## src/rtl/ripple_carry_adder_4bit_pkg.sv

```systemverilog
// Shared width constant and operand type for the ripple-carry adder.
// Latency: none (declarations only).
// Backpressure: none.
package rca_pkg;

    localparam int RCA_DEFAULT_WIDTH = 4;

    typedef logic [RCA_DEFAULT_WIDTH-1:0] rca_word_t;

endpackage

```

## src/rtl/ripple_carry_adder_4bit_if.sv

```systemverilog
// Operand/result bundle for the registered ripple-carry adder.
// Latency: n/a (wiring only).
// Backpressure: none; the result side is valid-only.
interface ripple_carry_adder_4bit_if #(
    parameter int WIDTH = rca_pkg::RCA_DEFAULT_WIDTH
);
    logic             in_valid;
    logic [WIDTH-1:0] a;
    logic [WIDTH-1:0] b;
    logic             cin;
    logic             out_valid;
    logic [WIDTH-1:0] sum;
    logic             cout;
    logic             ovf;
    logic             zero;

    modport master (
        output in_valid, a, b, cin,
        input  out_valid, sum, cout, ovf, zero
    );

    modport slave (
        input  in_valid, a, b, cin,
        output out_valid, sum, cout, ovf, zero
    );
endinterface

```

## src/rtl/ripple_carry_adder_4bit_fa_cell.sv

```systemverilog
// One-bit full adder cell of the ripple chain.
// Latency: purely combinational.
// Backpressure: none.
module rca_fa_cell (
    input  logic a,
    input  logic b,
    input  logic ci,
    output logic s,
    output logic co
);
    assign s  = a ^ b ^ ci;
    assign co = (a & b) | (b & ci) | (a & ci);
endmodule

```

## src/rtl/ripple_carry_adder_4bit.sv

```systemverilog
// Registered WIDTH-bit ripple-carry adder with carry-out, overflow and zero flags.
// Latency: 1 cycle, one operation per cycle.
// Backpressure: none; results hold while in_valid is low.
module ripple_carry_adder_4bit
    import rca_pkg::*;
#(
    parameter int WIDTH = RCA_DEFAULT_WIDTH
) (
    input  logic                    clk,
    input  logic                    rst_n,
    ripple_carry_adder_4bit_if.slave bus
);
    logic [WIDTH:0]   carry;
    logic [WIDTH-1:0] sum_d;
    logic             cout_d;
    logic             ovf_d;
    logic             zero_d;

    logic             out_valid_q;
    logic [WIDTH-1:0] sum_q;
    logic             cout_q;
    logic             ovf_q;
    logic             zero_q;

    assign carry[0] = bus.cin;

    for (genvar i = 0; i < WIDTH; i++) begin : g_chain
        rca_fa_cell u_fa (
            .a  (bus.a[i]),
            .b  (bus.b[i]),
            .ci (carry[i]),
            .s  (sum_d[i]),
            .co (carry[i+1])
        );
    end

    // Signed overflow: carry into the MSB disagrees with carry out of it.
    assign cout_d = carry[WIDTH];
    assign ovf_d  = carry[WIDTH] ^ carry[WIDTH-1];
    assign zero_d = ~|sum_d;

    // Capture is gated by in_valid so X on idle operands never reaches the outputs.
    always_ff @(posedge clk or negedge rst_n) begin
        if (!rst_n) begin
            out_valid_q <= 1'b0;
            sum_q       <= '0;
            cout_q      <= 1'b0;
            ovf_q       <= 1'b0;
            zero_q      <= 1'b0;
        end else begin
            out_valid_q <= bus.in_valid;
            if (bus.in_valid) begin
                sum_q  <= sum_d;
                cout_q <= cout_d;
                ovf_q  <= ovf_d;
                zero_q <= zero_d;
            end
        end
    end

    assign bus.out_valid = out_valid_q;
    assign bus.sum       = sum_q;
    assign bus.cout      = cout_q;
    assign bus.ovf       = ovf_q;
    assign bus.zero      = zero_q;
endmodule

```

## src/flat_wrapper.sv

```systemverilog
// flat-port wrapper written by rule: the top's interface ports become plain ports
module ripple_carry_adder_4bit_flat import rca_pkg::*;
#(
    parameter int WIDTH = RCA_DEFAULT_WIDTH
)
  (clk, rst_n, bus_in_valid, bus_a, bus_b, bus_cin, bus_out_valid, bus_sum, bus_cout, bus_ovf, bus_zero);
  ripple_carry_adder_4bit_if #(.WIDTH(WIDTH)) bus_i ();
  input  logic clk;
  input  logic rst_n;
  input wire logic [$bits(bus_i.in_valid)-1:0] bus_in_valid;
  input wire logic [$bits(bus_i.a)-1:0] bus_a;
  input wire logic [$bits(bus_i.b)-1:0] bus_b;
  input wire logic [$bits(bus_i.cin)-1:0] bus_cin;
  output wire logic [$bits(bus_i.out_valid)-1:0] bus_out_valid;
  output wire logic [$bits(bus_i.sum)-1:0] bus_sum;
  output wire logic [$bits(bus_i.cout)-1:0] bus_cout;
  output wire logic [$bits(bus_i.ovf)-1:0] bus_ovf;
  output wire logic [$bits(bus_i.zero)-1:0] bus_zero;
  assign bus_i.in_valid = bus_in_valid;
  assign bus_i.a = bus_a;
  assign bus_i.b = bus_b;
  assign bus_i.cin = bus_cin;
  assign bus_out_valid = bus_i.out_valid;
  assign bus_sum = bus_i.sum;
  assign bus_cout = bus_i.cout;
  assign bus_ovf = bus_i.ovf;
  assign bus_zero = bus_i.zero;
  ripple_carry_adder_4bit #(.WIDTH(WIDTH)) u_core (.clk(clk), .rst_n(rst_n), .bus(bus_i));
endmodule
```

## config.mk

```make
export PLATFORM = asap7
export DESIGN_NAME = ripple_carry_adder_4bit_flat
export DESIGN_NICKNAME = d
export VERILOG_FILES = /design/src/rtl/ripple_carry_adder_4bit_pkg.sv /design/src/rtl/ripple_carry_adder_4bit_if.sv /design/src/rtl/ripple_carry_adder_4bit_fa_cell.sv /design/src/rtl/ripple_carry_adder_4bit.sv /design/src/flat_wrapper.sv
export SDC_FILE = /design/constraint.sdc
export NUM_CORES = 1
export LEC_CHECK = 0
export ABC_AREA = 0
export BUFFER_PORTS_ARGS = -buffer_cell BUFx2_ASAP7_75t_R
export CORE_MARGIN = 2
export CORE_UTILIZATION = 35
export CORNER = BC
export DETAILED_ROUTE_END_ITERATION = 6
export PLACE_DENSITY_LB_ADDON = 0.08
export SLEW_MARGIN = 20
export SYNTH_ARGS = -nofsm -noshare
export SYNTH_HDL_FRONTEND = slang
export SYNTH_SLANG_ARGS = --single-unit
```

## constraint.sdc

```tcl
# times in ps, capacitances in fF
create_clock -name clk -period 350 [get_ports clk]
set_clock_uncertainty 20 [all_clocks]
set_input_delay 105 -clock clk [delete_from_list [all_inputs] [get_ports clk]]
set_output_delay 105 -clock clk [all_outputs]
set_load 1 [all_outputs]
```

==> results of run 1 <==
[registers in the layout, summed over array words and instances, names as in the netlist]
| register | cells |
|---|---|
| u_core.bus.cout | 1 |
| u_core.bus.out_valid | 1 |
| u_core.bus.ovf | 1 |
| u_core.bus.sum | 4 |
| u_core.bus.zero | 1 |
[report_power, final]
group          switching, µW  leakage [µW]  internal (µW)
combinational           15.5       0.00303           16.2
clock                   10.9      0.000130           11.5
sequential              1.33      0.000940           34.3
total                   27.8       0.00410           62.0
[worst paths after layout]
kind	startpoint	to	slack, ps	cells past startpoint
max in group asynchronous	rst_n	u_core.bus.sum[3]	244	1
min	u_core.bus.sum[2]	u_core.bus.sum[2]	29	2
max reg2reg	u_core.bus.ovf	u_core.bus.ovf	245	2
min reg2reg	u_core.bus.sum[2]	u_core.bus.sum[2]	29	2
max	bus_b[0]	u_core.bus.zero	45	10
min in group asynchronous	rst_n	u_core.bus.out_valid	55	1
[layout by cell type (no fill, tap or decap)]
master	instances
AO221x2	1
FAx1	4
AND2x4	1
OA21x2	5
BUFx2	22
TIEHIx1	8
AND4x2	1
INVx1	11
AO21x2	1
NAND2x1	5
INVx4	1
NOR2x1	1
BUFx3	1
AND5x1	1
DFFASRHQNx1	8
[cell type report]
| cell class | instances | area (µm²) | area share (%) |
|---|---|---|---|
| clock buffer | 3 | 0.2187 | 2.427 |
| inverter | 12 | 0.5686 | 6.311 |
| multi-input combinational | 20 | 2.493 | 27.67 |
| sequential | 8 | 3.033 | 33.66 |
| tap | 30 | 0.8748 | 9.709 |
| tie | 8 | 0.3499 | 3.883 |
| timing repair buffer | 20 | 1.473 | 16.34 |
[per-stage QoR]
step | total power, µW | utilization (%) | hold WS (ps) | cell area [µm²]
floorplan | 55.81 | - | 29.87 | 6.590
global placement | 68.47 | 52.21 | 28.78 | 8.792
detailed placement | 68.62 | 52.21 | 29.02 | 8.792
CTS | 90.78 | 53.51 | 29.24 | 9.010
global route | 93.34 | 53.51 | 30.84 | 9.010
finish | 89.74 | 53.51 | 28.58 | 9.010
[per-layer routing]
layer	vias up	track usage, %
M1	168	-
M2	215	4.787
M3	28	3.648
M4	6	2.116
M5	0	1.653
M6	0	0
M7	-	0
[worst max-delay path, stage by stage]
cell    delay [ps]
BUFx2           13
FAx1            16
INVx1           12
FAx1            16
INVx1           12
FAx1            30
INVx4            9
FAx1            37
AND5x1          33
AO21x2          13
[logic make-up after synthesis]
family	count (synthesis)	synth area share, %
fa+ha+maj	4	12.99
buf+inv	13	11.37
other cells	1	0.6961
compound gates	7	12.30
flops	8	48.26
simple gates	9	14.39
==> flow_metrics.py, run 1 <==
metrics = {
    "timing": {
        "finalCritPeriodShare_pct": 87.07,
        "slew_viol_final": 0,
        "setup_viol": 0,
        "fmax_mhz": 3281,
        "fin_crit_ps": 304.7,
        "worst_slew_pin_slew_ps": 53.05,
        "maxSlewHeadroom_pct": 83.42,
        "setup_slack_ps": 45.25,
        "rsz0062_at_grt": "false",
        "tns_ps": 0,
        "hold_viol_final": 0,
    },
    "setup_path": {
        "required_ps": 343,
        "crit_arrival_ps": 298,
        "endpoint_kind": "flop",
        "crit_fanout": 2,
        "crit_type": "in -> reg",
        "startpoint_type": "primary input",
    },
    "routing": {
        "antenna_left": 0,
        "wl_per_cell_um": 1.198,
        "m3_length_um": 46,
        "drc_errors": 0,
        "m4_length_um": 21,
        "m2_length_um": 45,
        "dr.pass1.iters": 3,
        "vias_per_cell": 4.129,
        "top_layer": "M5",
        "drt-total-wl_um": 121,
        "first_iter_violations": 20,
        "vias": 417,
    },
    "logic_synthesis": {
        "synth_seq_cells": 8,
        "synth_top_area_share_pct": 48.26,
        "synthTopCellsByCount": "INVx1 (11), DFFASRHQNx1 (8), NAND2x1 (5), OA21x2 (5), FAx1 (4)",
        "avgSynthCellArea_um2": 0.1496,
        "yosysWarnings": 1,
        "yosysSeqAreaShare_pct": 48.26,
        "synth_top_cell_by_area": "DFFASRHQNx1",
        "synth_cell_type_count": 14,
        "synth-main-ff-cell": "DFFASRHQNx1",
        "syn_inst": 42,
        "synthArstFlopShare_pct": 100.0,
        "netlist_top_cells_area": "DFFASRHQNx1 (48%), FAx1 (13%), OA21x2 (8.1%), INVx1 (7.7%), NAND2x1 (7.0%)",
        "synth.most_common_cell": "INVx1",
        "synth_area_um2": 6.284,
    },
    "cts": {
        "cts_buffers": 3,
        "cts_hold_buffers": 0,
        "cts.clk_slew.worst_paths_ps": 10,
        "clock_sinks": 8,
        "clk_latency_ps": 27,
        "ctsLongestPathBuffers": 2,
        "post-cts-setup-buffers": 0,
        "cts_resized": 0,
        "htree_levels": 1,
        "cts_tree": "done",
        "root_buffer": "BUFx2",
    },
    "grt": {
        "grt_pass1_wl_um": 205,
        "gr-total-overflow": 0,
        "grt_max_degree": 16,
        "grt_pass1_vias": 436,
        "grt_use_total_pct": 2.427,
    },
    "floorplanning": {
        "die-area_um2": 67.85,
        "die_y_um": 8.237,
        "core_um2": 16.84,
        "ios": 20,
        "fp-row-count": 15,
        "die_x_um": 8.237,
        "start_util_pct": 37.32,
    },
    "layout": {
        "instances_no_fill": 101,
        "syn2layout_area_growth_pct": 43.39,
        "drive_gt1_share_pct": 46.48,
        "antenna_cells": 0,
        "fin_nets": 89,
        "fillerInstances": 104,
    },
    "place": {
        "place_inst": 98,
        "port_buffers": 19,
        "hpwl_um": 109.9,
        "dp_slack_ps": 15.27,
        "place.gp.congestion": 0.5235,
    },
    "run": {
        "cap_violations": 0,
    },
    "worst_hold_path": {
        "hp-class": "reg -> reg",
    },
    "status": {
        "outcome": "complete, no violations",
    },
    "power_and_ir_drop": {
        "ir_worst_vdd_mv": 1.772,
        "p_leak_uw": 0.004099,
        "p_per_area_nw_per_um2": 9959,
    },
}
(Power assumes the default switching activity.)
==> run 2: changes to the inputs <==
Settings changed: CORE_AREA set to 2 2 6.1 6.3, CORE_MARGIN 2 to unset, CORE_UTILIZATION 35 to unset, DIE_AREA set to 0 0 8.1 8.3.
==> run 2 against run 1 <==
Net effect: combinational power hardly changed; via count is 3.8% higher; critical endpoint unchanged; first-iteration DRC count is 45% lower; worst hold slack better by 0.64 ps; register-to-register slack hardly changed; die area is 0.91% lower.
==> flow_metrics.py, run 2 (synthesis results as in run 1) <==
metrics = {
    "status": {
        "outcome": "complete, no violations",
    },
    "setup_path": {
        "crit_family": "adder cells",
        "reg2reg_from": "u_core.bus.ovf",
        "required_ps": 344,
        "endpoint_kind": "flop",
        "cp.buffers_inverters": 4,
        "cp.depth": 10,
        "critPathMostFrequentCell": "FAx1",
        "critPathSlowestCell": "FAx1",
        "startpoint": "bus_b[0]",
        "critPathCapture": "u_core.bus.zero",
        "startpoint_type": "primary input",
        "crit_type": "in -> reg",
        "crit_path_cell_trace": "BUFx2 > FAx1 > INVx1 > FAx1 > INVx1 > FAx1 > INVx4 > FAx1 > AND5x1 > AO21x2",
        "crit_arrival_ps": 300,
        "max_stage_delay_ps": 37,
        "r2r-end": "u_core.bus.ovf",
        "ff2ff_path_depth": 2,
        "r2r_setup_slack_ps": 245,
        "crit_fanout": 2,
    },
    "timing": {
        "tns_ps": 0,
        "maxSlewHeadroom_pct": 83.36,
        "slew_viol_final": 0,
        "finalCritPeriodShare_pct": 87.46,
        "rsz0062_at_grt": "false",
        "setup_viol": 0,
        "worst_slew_pin_slew_ps": 53.25,
        "fin_crit_ps": 306.1,
        "fmax_mhz": 3267,
        "hold_viol_final": 0,
    },
    "cts": {
        "clk_latency_ps": 27,
        "cts_hold_buffers": 0,
        "ctsLongestPathBuffers": 2,
        "cts_tree": "done",
        "cts_buffers": 3,
        "htree_levels": 1,
        "cts.clk_slew.worst_paths_ps": 12,
        "clock_sinks": 8,
        "root_buffer": "BUFx2",
        "cts_resized": 0,
        "post-cts-setup-buffers": 0,
    },
    "routing": {
        "drc_errors": 0,
        "first_iter_violations": 11,
        "antenna_left": 0,
        "dr.pass1.iters": 2,
        "drt-total-wl_um": 127,
        "wl_per_cell_um": 1.257,
        "vias_per_cell": 4.287,
        "vias": 433,
    },
    "power_and_ir_drop": {
        "p_leak_uw": 0.004099,
        "ir_worst_vdd_mv": 1.631,
        "fin_total_pwr_uw": 90.34,
        "p_per_area_nw_per_um2": 10030,
    },
    "place": {
        "place.gp.congestion": 0.5264,
        "port_buffers": 19,
        "hpwl_um": 114.7,
    },
    "worst_hold_path": {
        "hp-start": "u_core.bus.cout",
        "hp-class": "reg -> reg",
    },
    "run": {
        "cap_violations": 0,
    },
    "layout": {
        "fillerInstances": 111,
        "largest_reg_flops": 4,
        "drive_gt1_share_pct": 46.48,
        "fin_nets": 89,
        "final_common_cell": "BUFx2",
        "syn2layout_area_growth_pct": 43.39,
        "antenna_cells": 0,
        "mostFrequentLayoutCells": "BUFx2 (22), INVx1 (11), DFFASRHQNx1 (8), TIEHIx1 (8)",
    },
    "grt": {
        "grt_pass1_vias": 443,
        "grt_pass1_wl_um": 209,
        "grt_max_degree": 16,
        "grt_use_total_pct": 2.564,
        "gr-total-overflow": 0,
    },
    "floorplanning": {
        "ios": 20,
        "start_util_pct": 38.83,
        "core_um2": 16.18,
        "die_y_um": 8.300,
        "die_x_um": 8.100,
        "die-area_um2": 67.23,
        "fp-row-count": 15,
    },
}
## run 2: metrics by stage
step / cells / utilization, % / setup WS [ps] / cell area [µm²] / hold slack, ps
after floorplan: 49 / - / 35.21 / 6.590 / 29.87
after global placement: 98 / 54.32 / 16.41 / 8.792 / 28.76
after detailed placement: 98 / 54.32 / 14.16 / 8.792 / 29.05
after CTS: 101 / 55.68 / 43.17 / 9.010 / 29.17
after global routing: 101 / 55.68 / 38.33 / 9.010 / 30.67
final: 101 / 55.68 / 43.87 / 9.010 / 29.23
## run 2: how the worst min path moves through the flow
stage / endpoint / slack [ps] / depth (start not counted)
floorplan: u_core.bus.sum[2] / 30 / 2
detailed placement: u_core.bus.sum[2] / 29 / 2
CTS: u_core.bus.sum[2] / 29 / 2
finish: u_core.bus.cout / 29 / 2
global placement: u_core.bus.sum[2] / 29 / 2
global route: u_core.bus.sum[2] / 31 / 2
## run 2: cell type report
class | count | area [µm²] | share of cell area [%]
Tie cell | 8 | 0.3499 | 3.883
Timing Repair Buffer | 20 | 1.473 | 16.34
Multi-Input combinational cell | 20 | 2.493 | 27.67
Sequential cell | 8 | 3.033 | 33.66
Tap cell | 30 | 0.8748 | 9.709
Inverter | 12 | 0.5686 | 6.311
Clock buffer | 3 | 0.2187 | 2.427
## run 2: worst min-delay path, cell delays in order, from the launching register on
cell and delay, ps:
DFFASRHQNx1 38, INVx1 7, OA21x2 16
## run 2: metal layers
layer  share of wire (%)  track usage, %  wire length [µm]  vias to the layer above
M2                    37           4.872                47                      229
M4                    16           2.100                20                        9
M5                   7.9           2.116                10                        0
M6                     0               0                 0                        0
M3                    39           3.853                49                       27
M1                     -               -                 -                      168
M7                     0               0                 0                        -
## run 2: power by group
group / internal (µW) / leakage, µW / total [µW] / switching (µW)
clock: 11.5 / 0.000130 / 22.8 / 11.3
sequential: 34.3 / 0.000940 / 35.6 / 1.30
combinational: 16.2 / 0.00303 / 32.0 / 15.8
